$ cat config.mk
export PLATFORM = ihp-sg13g2
export DESIGN_NAME = bus_arbiter
export DESIGN_NICKNAME = d
export VERILOG_FILES = /design/src/rtl/cpu_bus_pkg.sv /design/src/rtl/bus_arbiter_rr_pick.sv /design/src/rtl/bus_arbiter.sv
export SDC_FILE = /design/constraint.sdc
export NUM_CORES = 1
export LEC_CHECK = 0
export ABC_AREA = 1
export BUFFER_PORTS_ARGS = -buffer_cell sg13g2_buf_2
export CAP_MARGIN = 0
export CORE_MARGIN = 20
export CORE_UTILIZATION = 30
export CTS_BUF_LIST = sg13g2_buf_4 sg13g2_buf_8 sg13g2_buf_16
export CTS_CLUSTER_SIZE = 6
export DETAILED_ROUTE_END_ITERATION = 10
export PLACE_DENSITY_LB_ADDON = 0.12
export SETUP_SLACK_MARGIN = 0.15
export SLEW_MARGIN = 20
export SYNTH_ARGS = -nofsm -noshare
export SYNTH_HDL_FRONTEND = slang
export SYNTH_HIERARCHICAL = 1
export SYNTH_SLANG_ARGS = --single-unit
$ cat constraint.sdc
create_clock -name clk -period 4.38 [get_ports clk]
set_clock_uncertainty 0.1 [all_clocks]
set_input_delay 0.219 -clock clk [delete_from_list [all_inputs] [get_ports clk]]
set_output_delay 0.219 -clock clk [all_outputs]
set_load 0.01 [all_outputs]
$ cat src/rtl/cpu_bus_pkg.sv
// Shared constants for the 24-source CPU bus: driver index map, select width,
// arbiter state encoding and a one-hot helper.
package cpu_bus_pkg;

    localparam int N_SRC = 24;
    localparam int SEL_W = 5;

    localparam int SRC_R0     = 0;
    localparam int SRC_R1     = 1;
    localparam int SRC_R2     = 2;
    localparam int SRC_R3     = 3;
    localparam int SRC_R4     = 4;
    localparam int SRC_R5     = 5;
    localparam int SRC_R6     = 6;
    localparam int SRC_R7     = 7;
    localparam int SRC_R8     = 8;
    localparam int SRC_R9     = 9;
    localparam int SRC_R10    = 10;
    localparam int SRC_R11    = 11;
    localparam int SRC_R12    = 12;
    localparam int SRC_R13    = 13;
    localparam int SRC_R14    = 14;
    localparam int SRC_R15    = 15;
    localparam int SRC_HI     = 16;
    localparam int SRC_LO     = 17;
    localparam int SRC_ZHI    = 18;
    localparam int SRC_ZLO    = 19;
    localparam int SRC_PC     = 20;
    localparam int SRC_MDR    = 21;
    localparam int SRC_INPORT = 22;
    localparam int SRC_C      = 23;

    typedef enum logic [1:0] {
        IDLE,
        GRANT,
        TURN
    } arb_state_t;

    function automatic logic [N_SRC-1:0] src_onehot(input logic [SEL_W-1:0] idx);
        logic [N_SRC-1:0] v;
        v      = '0;
        v[idx] = 1'b1;
        return v;
    endfunction

endpackage

$ cat src/rtl/bus_arbiter_rr_pick.sv
// Round-robin winner search: first requesting index above last_owner, wrapping
// modulo N_SRC (not modulo 2^SEL_W), so the previous owner ranks last.
module rr_pick
    import cpu_bus_pkg::*;
(
    input  logic [N_SRC-1:0] req,
    input  logic [SEL_W-1:0] last_owner,
    output logic [SEL_W-1:0] winner,
    output logic             any_req
);

    logic [SEL_W:0]   sum;
    logic [SEL_W-1:0] idx;
    logic             found;

    always_comb begin
        winner  = '0;
        any_req = |req;
        found   = 1'b0;
        sum     = '0;
        idx     = '0;
        for (int k = 1; k <= N_SRC; k++) begin
            sum = {1'b0, last_owner} + (SEL_W + 1)'(k);
            if (sum >= (SEL_W + 1)'(N_SRC)) begin
                sum = sum - (SEL_W + 1)'(N_SRC);
            end
            idx = sum[SEL_W-1:0];
            if (!found && req[idx]) begin
                winner = idx;
                found  = 1'b1;
            end
        end
    end

endmodule

$ cat src/rtl/bus_arbiter.sv
// Round-robin owner sequencer for the shared CPU bus with idle turnaround.
// Optional hold-time preemption is compiled in with BUS_ARB_TIMEOUT_EN.
module bus_arbiter
    import cpu_bus_pkg::*;
#(
    parameter int TA_CYC   = 1,
    parameter int MAX_HOLD = 8
) (
    input  logic             clk,
    input  logic             clear,
    input  logic [N_SRC-1:0] req,
    output logic [N_SRC-1:0] grant,
    output logic [SEL_W-1:0] bus_sel,
    output logic             bus_valid,
    output logic             timeout
);

    arb_state_t       state;
    logic [SEL_W-1:0] last_owner;
    logic [SEL_W-1:0] pick_base;
    logic [SEL_W-1:0] winner;
    logic             any_req;
    logic [1:0]       ta_cnt;
    logic             force_rel;
    logic             do_take;
    logic             do_drop;

    if (TA_CYC < 0 || TA_CYC > 3 || MAX_HOLD < 1 || MAX_HOLD > 255 ||
        (1 << SEL_W) < N_SRC) begin : g_param_check
        $error("bus_arbiter: parameter out of legal range");
    end

    // While granted, bus_sel is the owner; ranking from it lets a TA_CYC=0
    // release hand off at the same edge with the old owner ranked last.
    assign pick_base = (state == GRANT) ? bus_sel : last_owner;

    rr_pick u_rr_pick (
        .req        (req),
        .last_owner (pick_base),
        .winner     (winner),
        .any_req    (any_req)
    );

`ifdef BUS_ARB_TIMEOUT_EN
    logic [7:0] hold_cnt;

    assign force_rel = (state == GRANT) && req[bus_sel] &&
                       (hold_cnt >= 8'(MAX_HOLD - 1)) && (|(req & ~grant));
`else
    assign force_rel = 1'b0;
    assign timeout   = 1'b0;
`endif

    always_comb begin
        do_take = 1'b0;
        do_drop = 1'b0;
        case (state)
            IDLE:    do_take = any_req;
            TURN:    do_take = (ta_cnt == 2'd0) && any_req;
            GRANT: begin
                do_drop = !req[bus_sel] || force_rel;
                do_take = !req[bus_sel] && (TA_CYC == 0) && any_req;
            end
            default: ;
        endcase
    end

    always_ff @(posedge clk) begin
        if (clear) begin
            state      <= IDLE;
            grant      <= '0;
            bus_sel    <= '0;
            bus_valid  <= 1'b0;
            last_owner <= SEL_W'(N_SRC - 1);
            ta_cnt     <= '0;
`ifdef BUS_ARB_TIMEOUT_EN
            hold_cnt   <= '0;
            timeout    <= 1'b0;
`endif
        end else begin
            if (state == GRANT && do_drop) begin
                last_owner <= bus_sel;
            end
            if (do_take) begin
                state     <= GRANT;
                grant     <= src_onehot(winner);
                bus_sel   <= winner;
                bus_valid <= 1'b1;
            end else if (state == GRANT && do_drop) begin
                grant     <= '0;
                bus_sel   <= '0;
                bus_valid <= 1'b0;
                if (TA_CYC > 0) begin
                    state  <= TURN;
                    ta_cnt <= 2'(TA_CYC - 1);
                end else begin
                    state  <= IDLE;
                end
            end else if (state == TURN) begin
                if (ta_cnt != 2'd0) begin
                    ta_cnt <= ta_cnt - 2'd1;
                end else begin
                    state  <= IDLE;
                end
            end
`ifdef BUS_ARB_TIMEOUT_EN
            timeout <= force_rel;
            if (do_take) begin
                hold_cnt <= '0;
            end else if (state == GRANT && !do_drop && hold_cnt != 8'hFF) begin
                hold_cnt <= hold_cnt + 8'd1;
            end
`endif
        end
    end

endmodule

# Yosys cells after proc, flatten, opt, wreduce, memory -nomap -nowiden
# Cells that the tools add are included.
# word_totals
regBits,39
latch_bits,0
ramBits,0
romBits,0
inputBits,26
elab_cells,313
memories,0
# classes
addsub,49
n_mul,0
div_mod_pow,0
magnitude_cmp,51
eq_ne,4
shift,0
mux,139
n_bitwise,1
n_reduce_logical,62
# op_table
cell,count
two-way mux 5 bit,51
less-than comparator 5 x 6 -> 1 bit (second input constant),26
>= comparator 6 x 5 -> 1 bit (second input constant),24
binary-select mux 1 bit (select 5 bit),25
subtractor 5 bit (second input constant),24
adder 5 x 5 -> 6 bit (second input constant),9
two-way mux 1 bit,53
adder 5 x 4 -> 6 bit (second input constant),8
two-way mux 24 bit,2
logical AND 1 bit,26
adder 5 x 3 -> 6 bit (second input constant),4
logical NOT 1 bit,24
OR reduction 24 bit,1
adder 5 x 2 -> 6 bit (second input constant),2
two-way mux 2 bit,6
nonzero test 2 bit,4
adder 5 x 1 -> 6 bit (second input constant),1
demux 1 bit (select 5 bit),1
>= comparator 5 x 1 -> 1 bit (second input constant),1
logical NOT 2 bit,2
AND reduction 2 bit,2
inequality test 3 bit (second input constant),1
AND reduction 3 bit,1
nonzero test 3 bit,1
other kinds (7),7

# Logic depth before layout (Yosys ltp)
# Gate-level depths: netlist (run 1).
# logic_depth
ltp_word,82
ltp_mapped,39

# Hierarchy
# Netlist (run 1), hierarchy kept.
# by_module_without_submodules
mod,n_inst,cells_per_inst,area_per_inst_um2,seq_area_each_um2
rr_pick,1,679,5608.0,0.0
bus_arbiter,1,265,4055.1,1910.6

# Least setup slack after synthesis (run 1)
# Ideal clock, no wire load.
# synth_path
path_type,reg-to-reg
start,register state[0]
end,register grant[10]
arrival_ns,3.544
required_time_ns,4.157
setup_slack_ns,0.613
path_stages_with_launch,32
path_buffers,3
synth_period_minus_slack_ns,3.767
cell_sequence,dfrbpq_1 > inv_1 > nor2_1 > buf_1 > nor2_1 > a21oi_1 > buf_16 > nand3_1 > nand2_1 > buf_4 > inv_4 > nand3_1 > nand2_2 > nand2_1 > nand2_2 > nor2_2 > nand3_1 > nor3_2 > nand4_1 > nor3_2 > nand4_1 > nor3_2 > nand4_1 > nor3_2 > nand4_1 > nor2_1 > nor2_1 > nand3_1 > inv_1 > nor4_1 > nand2_1 > a21oi_1
# synth_via
elab_chain_len,82
elab_cells_between_ends,251
classes_between,48 x add/sub; 26 x order compare; 2 x eq/ne; 125 x mux; 50 x reduce/logical
# synth_lines
element,line,text
start: declaration,bus_arbiter.sv:18,arb_state_t state;
start signal: assignment,bus_arbiter.sv:70,state <= IDLE;
start signal: assignment,bus_arbiter.sv:85,state <= GRANT;
start signal: assignment,bus_arbiter.sv:94,state <= TURN;
== test 2 x 1 -> 1 bit *,bus_arbiter.sv:35,assign pick_base = (state == GRANT) ? bus_sel : last_owner;
two-way mux 5 bit *,bus_arbiter.sv:35,
named net pick_base[0],bus_arbiter.sv:20,logic [SEL_W-1:0] pick_base;
adder 5 x 1 -> 6 bit,bus_arbiter_rr_pick.sv:23,"sum = {1'b0, last_owner} + (SEL_W + 1)'(k);"
subtractor 5 bit or >= comparator 6 x 5 -> 1 bit (tied branches),"bus_arbiter_rr_pick.sv:25, bus_arbiter_rr_pick.sv:24",
two-way mux 5 bit,bus_arbiter_rr_pick.sv:24,if (sum >= (SEL_W + 1)'(N_SRC)) begin
binary-select mux 1 bit (select 5 bit),bus_arbiter_rr_pick.sv:28,if (!found && req[idx]) begin
two-way mux 1 bit (not written as such),bus_arbiter_rr_pick.sv:28,
[... 68 more ...],--,
logical AND 1 bit,bus_arbiter_rr_pick.sv:28,
two-way mux 5 bit *,bus_arbiter_rr_pick.sv:28,
named net winner[3],bus_arbiter.sv:21,logic [SEL_W-1:0] winner;
less-than comparator 5 x 6 -> 1 bit (not written as such) or >= comparator 5 x 1 -> 1 bit (tied branches),cpu_bus_pkg.sv:42,v[idx] = 1'b1;
logical AND 1 bit (not written as such),cpu_bus_pkg.sv:42,
two-way mux 1 bit (not written as such),cpu_bus_pkg.sv:42,
demux 1 bit (select 5 bit) *,cpu_bus_pkg.sv:42,
two-way mux 24 bit *,bus_arbiter.sv:84,if (do_take) begin
end signal: assignment,bus_arbiter.sv:86,grant <= src_onehot(winner);
end: declaration,bus_arbiter.sv:12,"output logic [N_SRC-1:0] grant,"
# The timed path passes the listed nets; every way through them passes the cells marked *. The select of a mux whose other input is x is not followed.
# A chain may end at the register's enable or synchronous reset.

# Worst setup path in the final report (run 1)
# layout_path
start,register state[0]
end,register grant[4]
# The elaborated chain is that of the path after synthesis.

==> metrics.txt, run 1 <==
Routed Antenna Nets=0; area leader, netlist=nand2_1; HP Class=in -> reg; outcome=completed; Arrival @ worst endpoint=3.86 ns; post-DR wirelength/cell=25.01 um; CTS tree=done; non-filler instance count after layout=1136; GPL Wtd Cong=0.5343; vias in the first global route=6553; Slew headroom=0.8754; die height=219.5 um; Final Instance Area=11330 sq um; Compound-Gate Fraction of Synth Area=0.1243; Metal2 WL=14.03 mm; Tap Cells=0; Area after DPL=10520 sq um; hold-critical path depth=2; Slew Viols, Final=0; P&R area growth vs syn=17.24%; WP buf/inv=8; DRT Wirelength=28.41 mm; GR Overflow Total=0; clock root buffer=buf_8; synthesized cell area=9663 sq um; # diodes=0; Via density=5.819; Post-Place Cells=1094; clk slew on worst S/H paths=0.03 ns; synthesized instance count=944; die width=219.5 um; Mapped Avg Cell Area=10.24 sq um; multi-input logic area=6626 sq um; fillcell total=2217; R2R depth=36; Worst-Skew Late Latency=0.17 ns; Bufs on Longest Clock Path=2; initial antenna violation count=0; DR WL Metal4=1.210 mm; top-count cell post-synth=nand2_1; DR iter-0 viols=297; Slowest cell on crit path=xnor2_1; total track usage=0.07803; Initial Utilization=0.3104; Max Used Layer=Metal5; CP required=4.32 ns; largest family of logic cells by synthesized area=simple AND/OR/NAND/NOR gates; share of cells above drive strength 1=0.1637; die area=48170 sq um; most used cell, CP=nand3_1; Worst path depth=36; Worst Path Max Fanout=8; crit-path leading delay family=simple AND/OR/NAND/NOR gates; mux cell area share after synthesis=0.001878; max-fanout violation count=0; max-cap violations=0; Reg2Reg Setup Slack=0.47 ns; Num CTS Buffers=9; Net count, final=1163; critical path class=reg -> reg; largest stage delay on the critical path=0.24 ns; Seq/Total Area, Yosys=0.1977; actual slew at the worst max-slew pin=0.3125 ns; first-pass GRT wire length=43.16 mm; main area contributors after synthesis=nand2_1 (21%), dfrbpq_1 (20%), nand3_1 (14%); io pins=57; Port Buffers=55; Sum Neg Setup Slack=0 ns; RSZ-0062 raised after global routing=false; Worst setup SP type=register; Seq cells post-synth=39; Seq. cell area=1912 sq um; clock sink count=39; min Tclk post-route=3.913 ns; vias=6610; fin crit share=0.8933; top cells by count, synth=nand2_1 (276), nand3_1 (147), inv_1 (108); Hold Vio Cnt, Final=0; largest net degree at the start of global routing=9; DRT Pass-1 Iters=5; core box area=31130 sq um; XOR/XNOR Fraction of Synth Area=0.007511; count of cell types in the netlist=37; dpl hpwl=24.25 mm; CTS hold repair buffers=0; Clock H-tree levels=3; Setup violations, final=0; Crit. End Element=register; Post-synth top flop=dfrbpq_1; Max Freq=255.6 MHz; Simple-Gate Fraction of Synth Area=0.5329; top-area cell type share of the netlist area=0.2073; drc violations=0; total of warnings raised by yosys=4; cell row count=46; WL Metal3=13.11 mm
registers in the layout, summed over array words and instances (netlist names):
signal and cells:
bus_valid 1, state 2, bus_sel 5, last_owner 5, ta_cnt 2, grant 24
layer usage:
layer   track usage  up-vias
Metal4     0.003389        2
Metal3       0.1303      148
Metal2       0.1845     3013
Metal5            0        -
Metal1            -     3447
cell type report:
type                       instances  share of cell area
clock buffer                       9             0.01874
clock inverter                     1           0.0004805
inverter                         115             0.05958
multi-input combinational        752              0.5849
sequential                        39              0.1688
tie                               40             0.02562
timing repair buffer             180              0.1419
cells by family after synthesis:
logic type	after synthesis
XOR/XNOR	5
flip-flops	39
AO/OA/AOI/OAI	124
multiplexers	1
AND/OR/NAND/NOR	622
buffers and inverters	151
other	2
path summary, 6_finish.rpt:
check,start,end
max,state[0]$_SDFFE_PP0P_,grant[4]$_SDFFE_PP0P_
min,clear,bus_sel[2]$_SDFFE_PP0P_
max reg2reg,state[0]$_SDFFE_PP0P_,grant[4]$_SDFFE_PP0P_
min reg2reg,ta_cnt[1]$_SDFFE_PP0P_,ta_cnt[1]$_SDFFE_PP0P_
per-stage QoR:
step             util  hold slack [ns]  setup slack [ns]
5_1_grt        0.3639          0.09825            0.1006
4_1_cts        0.3460          0.09473            0.1502
2_1_floorplan       -           0.1634            0.6131
3_5_place_dp   0.3380           0.1792           0.01741
6_report       0.3639           0.1100            0.4674
3_3_place_gp   0.3380           0.1781           0.05650
cells in the final DEF, fill, tap and decap left out, types with 9 or more instances in the layout:
master      n
nand2_1   256
nand3_1   147
inv_1     103
buf_1      95
nor2_1     82
buf_2      68
o21ai_1    52
a21oi_1    45
tiehi      39
dfrbpq_1   38
nand2_2    37
nor3_1     19
buf_8      15
nor2_2     13
a21oi_2    12
nor3_2     11
buf_4      11
nand4_1    11
nand2b_1   10
nor2b_1    10
a22oi_1     9
timing repair:
item                       in CTS  in global routing
setup endpoints to repair       8                 29
setup buffers                   0                 32
hold endpoints to repair        0                  0
pin swaps                       0                 29
gates resized for setup         5                 68
Power of run 1 is left out: the tool's default activity adds up to more than one toggle a clock period on the data nets, which glitch-free logic cannot reach.
==> run 2, diff against run 1 <==
--- a/config.mk
+++ b/config.mk
@@ -5,7 +5,6 @@
 export SDC_FILE = /design/constraint.sdc
 export NUM_CORES = 1
 export LEC_CHECK = 0
-export ABC_AREA = 1
 export BUFFER_PORTS_ARGS = -buffer_cell sg13g2_buf_2
 export CAP_MARGIN = 0
 export CORE_MARGIN = 20
==> metrics.txt, run 2 <==
Routed Antenna Nets=0 (unchanged); DRT Wirelength=41.77 mm (was 28.41 mm); number of flip-flops in the largest register=24 (unchanged); top cells by count, synth=o21ai_1 (97), nand2_1 (88), nor2_1 (69) (was nand2_1 (276), nand3_1 (147), inv_1 (108)); share of cells above drive strength 1=0.1017 (was 0.1637); min Tclk post-route=3.928 ns (was 3.913 ns); Clock H-tree levels=3 (unchanged); leading cell type in the layout, fill and taps excluded=buf_1 (was nand2_1); Num CTS Buffers=9 (unchanged); most frequent cells in the layout=buf_1 (133), o21ai_1 (97), nand2_1 (88) (was nand2_1 (256), nand3_1 (147), inv_1 (103)); main area contributors after synthesis=dfrbpq_1 (15%), mux2_1 (9.1%), o21ai_1 (7.1%) (was nand2_1 (21%), dfrbpq_1 (20%), nand3_1 (14%)); GPL Wtd Cong=0.5502 (was 0.5343); first-pass GRT wire length=61.55 mm (was 43.16 mm); io pins=57 (unchanged); core box area=40680 sq um (was 31130 sq um); Port Buffers=55 (unchanged); Via density=7.232 (was 5.819); clk slew on worst S/H paths=0.03 ns (about the same); initial antenna violation count=0 (unchanged); Worst Path Max Fanout=8 (unchanged); vias=8252 (was 6610); Biggest register=grant (unchanged); final worst setup slack=0.4521 ns (was 0.4674 ns); drc violations=0 (unchanged); CP required=4.32 ns (about the same); die height=243.4 um (was 219.5 um); HP Class=reg -> reg (was in -> reg); Crit. End Element=register (unchanged); synthesized cell area=12410 sq um (was 9663 sq um); largest stage delay on the critical path=0.23 ns (was 0.24 ns); GR Overflow Total=0 (unchanged); P&R area growth vs syn=7.819% (was 17.24%); clock root buffer=buf_8 (unchanged); clock sink count=39 (unchanged); Bufs on Longest Clock Path=2 (unchanged); Hold Vio Cnt, Final=0 (unchanged); Critical Path, Cell by Cell=nand2b_2, buf_2, mux2_1, buf_1, buf_1, or2_2, nor2_1, or3_1, a22oi_1, a221oi_1, and3_1, and3_1, and4_1, nor4_1, and4_1, nand3_1, nor2b_1, nor2b_1, nand3_1, o21ai_1; DR iter-0 viols=561 (was 297); Arrival @ worst endpoint=3.87 ns (was 3.86 ns); Post-Place Cells=1110 (was 1094); actual slew at the worst max-slew pin=0.5433 ns (was 0.3125 ns); hold-critical path depth=2 (unchanged); critical path class=reg -> reg (unchanged); Max Freq=254.6 MHz (was 255.6 MHz); Slowest cell on crit path=nor4_1 (was xnor2_1); die width=243.4 um (was 219.5 um); DRT Pass-1 Iters=4 (was 5); die area=59250 sq um (was 48170 sq um); Tap Cells=0 (unchanged); CTS tree=done (unchanged); Initial Utilization=0.3052 (was 0.3104); total of warnings raised by yosys=4 (unchanged); total track usage=0.09265 (was 0.07803); Net count, final=1168 (was 1163); dpl hpwl=34.69 mm (was 24.25 mm); count of cell types in the netlist=38 (was 37); non-filler instance count after layout=1141 (was 1136); CTS hold repair buffers=0 (unchanged); area leader, netlist=dfrbpq_1 (was nand2_1); synthesized instance count=990 (was 944); # diodes=0 (unchanged); top-area cell type share of the netlist area=0.1539 (was 0.2073); Worst-Skew Late Latency=0.17 ns (about the same); vias in the first global route=8244 (was 6553); Mapped Avg Cell Area=12.54 sq um (was 10.24 sq um); outcome=completed (unchanged); post-DR wirelength/cell=36.60 um (was 25.01 um); RSZ-0062 raised after global routing=false (unchanged); Post-synth top flop=dfrbpq_1 (unchanged); largest registers=grant: 24 flops, bus_sel: 5 flops, last_owner: 5 flops (unchanged); fin crit share=0.8968 (was 0.8933); Slew Viols, Final=0 (unchanged); Setup violations, final=0 (unchanged); Seq/Total Area, Yosys=0.1539 (was 0.1977); max-cap violations=0 (unchanged); top-count cell post-synth=o21ai_1 (was nand2_1); R2R depth=20 (was 36); Seq cells post-synth=39 (unchanged); max-fanout violation count=0 (unchanged); largest net degree at the start of global routing=9 (unchanged); Place WS=0.3505 ns (was 0.01741 ns); Worst setup SP type=register (unchanged); Slew headroom=0.7833 (was 0.8754); cell row count=53 (was 46); Sum Neg Setup Slack=0 ns (unchanged)
==> run 2: cell types whose count changed after synthesis, sizes merged, moves of 39 or more <==
cell / delta
a22oi: +39
buf: +74
inv: -100
mux2: +61
nand2: -205
nand3: -86
o21ai: +45
==> run 2: critical path: cells and delay by family (launching register included) <==
family                 cells  cell delay, ns
AO/OA/AOI/OAI              3            0.44
flip-flops                 1            0.19
AND/OR/NAND/NOR           13            2.28
multiplexers               1            0.22
buffers and inverters      3            0.55
==> run 2: through the flow <==
| stage | instance area (sq um) | utilization | hold slack [ns] |
|---|---|---|---|
| floorplan | 12690 | - | 0.1779 |
| detailed placement | 12940 | 0.3181 | 0.1983 |
| global placement | 12940 | 0.3181 | 0.1939 |
| global route | 13380 | 0.3291 | 0.2240 |
| finish | 13380 | 0.3291 | 0.1988 |
| CTS | 13160 | 0.3234 | 0.2045 |
==> run 2: logic make-up (layout without fill, tap and decap cells) <==
logic type | Yosys count | count (layout) | synth area share
DFF | 39 | 39 | 0.1539
and+or+nand+nor | 502 | 502 | 0.3844
other | 2 | 40 | 0.001169
buffers and inverters | 125 | 238 | 0.1127
AOI/OAI and AO/OA | 234 | 234 | 0.1963
muxes | 78 | 78 | 0.1397
xor gates and xnor gates | 10 | 10 | 0.01169
==> run 2: area by class of cell <==
cell class	count	area, sq um
Multi-Input combinational cell	824	9134
Tie cell	40	290.3
Clock buffer	9	212.3
Clock inverter	1	5.443
Fill cell	2828	27290
Sequential cell	39	1911
Timing Repair Buffer	213	1747
Inverter	15	85.28
==> run 2: worst paths after layout <==
kind | start | to | slack (ns)
hold reg to reg | last_owner[3]$_SDFFE_PP0P_ | last_owner[3]$_SDFFE_PP0P_ | 0.20
setup / recovery | state[1]$_SDFFE_PP0P_ | grant[22]$_SDFFE_PP0P_ | 0.45
hold / removal | last_owner[3]$_SDFFE_PP0P_ | last_owner[3]$_SDFFE_PP0P_ | 0.20
setup reg to reg | state[1]$_SDFFE_PP0P_ | grant[22]$_SDFFE_PP0P_ | 0.45
==> run 2: per-layer routing <==
| layer | track usage | wire [um] | part of all wire | vias up |
|---|---|---|---|---|
| Metal1 | - | - | - | 3916 |
| Metal5 | 0.0004721 | 61 | 0.0015 | - |
| Metal2 | 0.2110 | 18790 | 0.45 | 3974 |
| Metal3 | 0.1592 | 20110 | 0.48 | 357 |
| Metal4 | 0.005362 | 2806 | 0.067 | 5 |
==> run 2: what timing repair did <==
action / in CTS / in global routing
resized for setup: 0 / 12
setup buffers: 0 / 21
setup endpoints to repair: 0 / 24
Power of run 2 is left out for the same reason.
==> run 3, diff against run 2 <==
--- a/config.mk
+++ b/config.mk
@@ -8,7 +8,7 @@
 export BUFFER_PORTS_ARGS = -buffer_cell sg13g2_buf_2
 export CAP_MARGIN = 0
 export CORE_MARGIN = 20
-export CORE_UTILIZATION = 30
+export CORE_UTILIZATION = 50
 export CTS_BUF_LIST = sg13g2_buf_4 sg13g2_buf_8 sg13g2_buf_16
 export CTS_CLUSTER_SIZE = 6
 export DETAILED_ROUTE_END_ITERATION = 10
==> metrics.txt, run 3 (synthesis gave the netlist of run 2 again) <==
Reg2Reg Setup Slack=0.37 ns (was 0.45 ns); fillcell total=1514 (was 2828); core box area=23730 sq um (was 40680 sq um); DRT Pass-1 Iters=5 (was 4); number of flip-flops in the largest register=24 (unchanged); Worst R2R Start=state[0]$_SDFFE_PP0P_ (was state[1]$_SDFFE_PP0P_); DR iter-0 viols=750 (was 561); clk slew on worst S/H paths=0.03 ns (about the same); GR Overflow Total=0 (unchanged); worst setup path end=grant[22]$_SDFFE_PP0P_ (unchanged); Port Buffers=55 (unchanged); share of cells above drive strength 1=0.08774 (was 0.1017); clock root buffer=buf_8 (unchanged); DRT Wirelength=36.30 mm (was 41.77 mm); crit path from=state[0]$_SDFFE_PP0P_ (was state[1]$_SDFFE_PP0P_); Num CTS Buffers=9 (unchanged); CTS tree=done (unchanged); Slew Viols, Final=0 (unchanged); # diodes=0 (unchanged); HP Class=reg -> reg (unchanged); largest registers=grant: 24 flops, bus_sel: 5 flops, last_owner: 5 flops (unchanged); P&R area growth vs syn=5.730% (was 7.819%); max-cap violations=0 (unchanged); Crit. End Element=register (unchanged); Setup violations, final=0 (unchanged); outcome=completed (unchanged); most frequent cells in the layout=buf_1 (127), o21ai_1 (97), nand2_1 (87) (was buf_1 (133), o21ai_1 (97), nand2_1 (88)); leading cell type in the layout, fill and taps excluded=buf_1 (unchanged); Sum Neg Setup Slack=0 ns (unchanged); dpl hpwl=29.79 mm (was 34.69 mm); drc violations=0 (unchanged); Clock H-tree levels=3 (unchanged); fin crit share=0.9150 (was 0.8968); final worst setup slack=0.3725 ns (was 0.4521 ns); non-filler instance count after layout=1117 (was 1141); Worst R2R End=grant[22]$_SDFFE_PP0P_ (unchanged); GPL Wtd Cong=0.6356 (was 0.5502); Worst Path Max Fanout=8 (unchanged); Hold Vio Cnt, Final=0 (unchanged); die area=39030 sq um (was 59250 sq um); CP required=4.32 ns (about the same); total track usage=0.1210 (was 0.09265); die height=197.6 um (was 243.4 um); critical path class=reg -> reg (unchanged); io pins=57 (unchanged); RSZ-0062 raised after global routing=true (was false); vias in the first global route=7837 (was 8244); clock sink count=39 (unchanged); R2R depth=18 (was 20); Place WS=0.3196 ns (was 0.3505 ns); Routed Antenna Nets=0 (unchanged); Worst setup SP type=register (unchanged); Slew headroom=0.8048 (was 0.7833); max-fanout violation count=0 (unchanged); largest net degree at the start of global routing=9 (unchanged); die width=197.6 um (was 243.4 um); actual slew at the worst max-slew pin=0.4894 ns (was 0.5433 ns); vias=8270 (was 8252); Max Freq=249.5 MHz (was 254.6 MHz); first-pass GRT wire length=54.38 mm (was 61.55 mm); Initial Utilization=0.5231 (was 0.3052); min Tclk post-route=4.008 ns (was 3.928 ns); CTS hold repair buffers=0 (unchanged); Arrival @ worst endpoint=3.95 ns (was 3.87 ns); Via density=7.404 (was 7.232); Biggest register=grant (unchanged); cell row count=40 (was 53); Worst-Skew Late Latency=0.17 ns (about the same); post-DR wirelength/cell=32.50 um (was 36.60 um); Bufs on Longest Clock Path=2 (unchanged); initial antenna violation count=0 (unchanged); Tap Cells=0 (unchanged); Post-Place Cells=1095 (was 1110); Net count, final=1144 (was 1168)
==> run 3: cell count changes in the layout (fill, tap and decap cells not counted), sizes merged <==
| cell | before | now |
|---|---|---|
| buf | 222 | 198 |
==> run 3: critical path, cell delays in order, from the launching register on <==
cell and delay, ns:
dfrbpq_1 0.21, nand2b_1 0.15, mux2_1 0.30, buf_1 0.21, nand3_1 0.20, o21ai_1 0.22, a221oi_1 0.22, nor4_1 0.40
nor3_1 0.21, and4_1 0.14, a221oi_1 0.15, nand3_1 0.18, nor4_1 0.23, and4_1 0.19, nand3_1 0.20, nor2b_2 0.17
nor2b_1 0.19, nand3_1 0.13, o21ai_1 0.06
==> run 3: timing repair <==
item,in CTS,in global routing
setup buffers,0,12
endpoints found under the setup margin,0,24
resized for setup,0,10
==> run 3: cell type report <==
type | count | area [sq um] | area share
timing repair buffer | 189 | 1490 | 0.1135
clock inverter | 1 | 5.443 | 0.0004147
inverter | 15 | 85.28 | 0.006497
multi-input combinational | 824 | 9132 | 0.6957
sequential | 39 | 1911 | 0.1456
clock buffer | 9 | 212.3 | 0.01617
tie | 40 | 290.3 | 0.02212
==> run 3: stage by stage <==
stage / utilization / cell area [sq um] / hold WS [ns]
floorplan: - / 12690 / 0.1779
global placement: 0.5382 / 12770 / 0.1923
detailed placement: 0.5382 / 12770 / 0.1952
CTS: 0.5474 / 12990 / 0.1910
global route: 0.5531 / 13130 / 0.2082
finish: 0.5531 / 13130 / 0.2066
==> run 3: how the worst min path moves through the flow <==
stage | endpoint | depth (start not counted) | slack (ns) | from
floorplan | last_owner[3]$_SDFFE_PP0P_ | 2 | 0.18 | last_owner[3]$_SDFFE_PP0P_
global placement | bus_valid$_SDFFE_PP0P_ | 2 | 0.19 | bus_valid$_SDFFE_PP0P_
detailed placement | last_owner[3]$_SDFFE_PP0P_ | 2 | 0.20 | last_owner[3]$_SDFFE_PP0P_
CTS | grant[7]$_SDFFE_PP0P_ | 3 | 0.19 | clear
global route | grant[7]$_SDFFE_PP0P_ | 3 | 0.21 | clear
finish | last_owner[3]$_SDFFE_PP0P_ | 2 | 0.21 | last_owner[3]$_SDFFE_PP0P_
==> run 3: metal layers <==
| metal | up-vias | GRT usage | part of all wire | routed length, um |
|---|---|---|---|---|
| Metal2 | 3892 | 0.2811 | 0.43 | 15690 |
| Metal5 | - | 0 | 0.0039 | 141 |
| Metal4 | 22 | 0.008306 | 0.093 | 3364 |
| Metal1 | 3867 | - | - | - |
| Metal3 | 489 | 0.2037 | 0.47 | 17100 |
Power of run 3 is left out for the same reason.
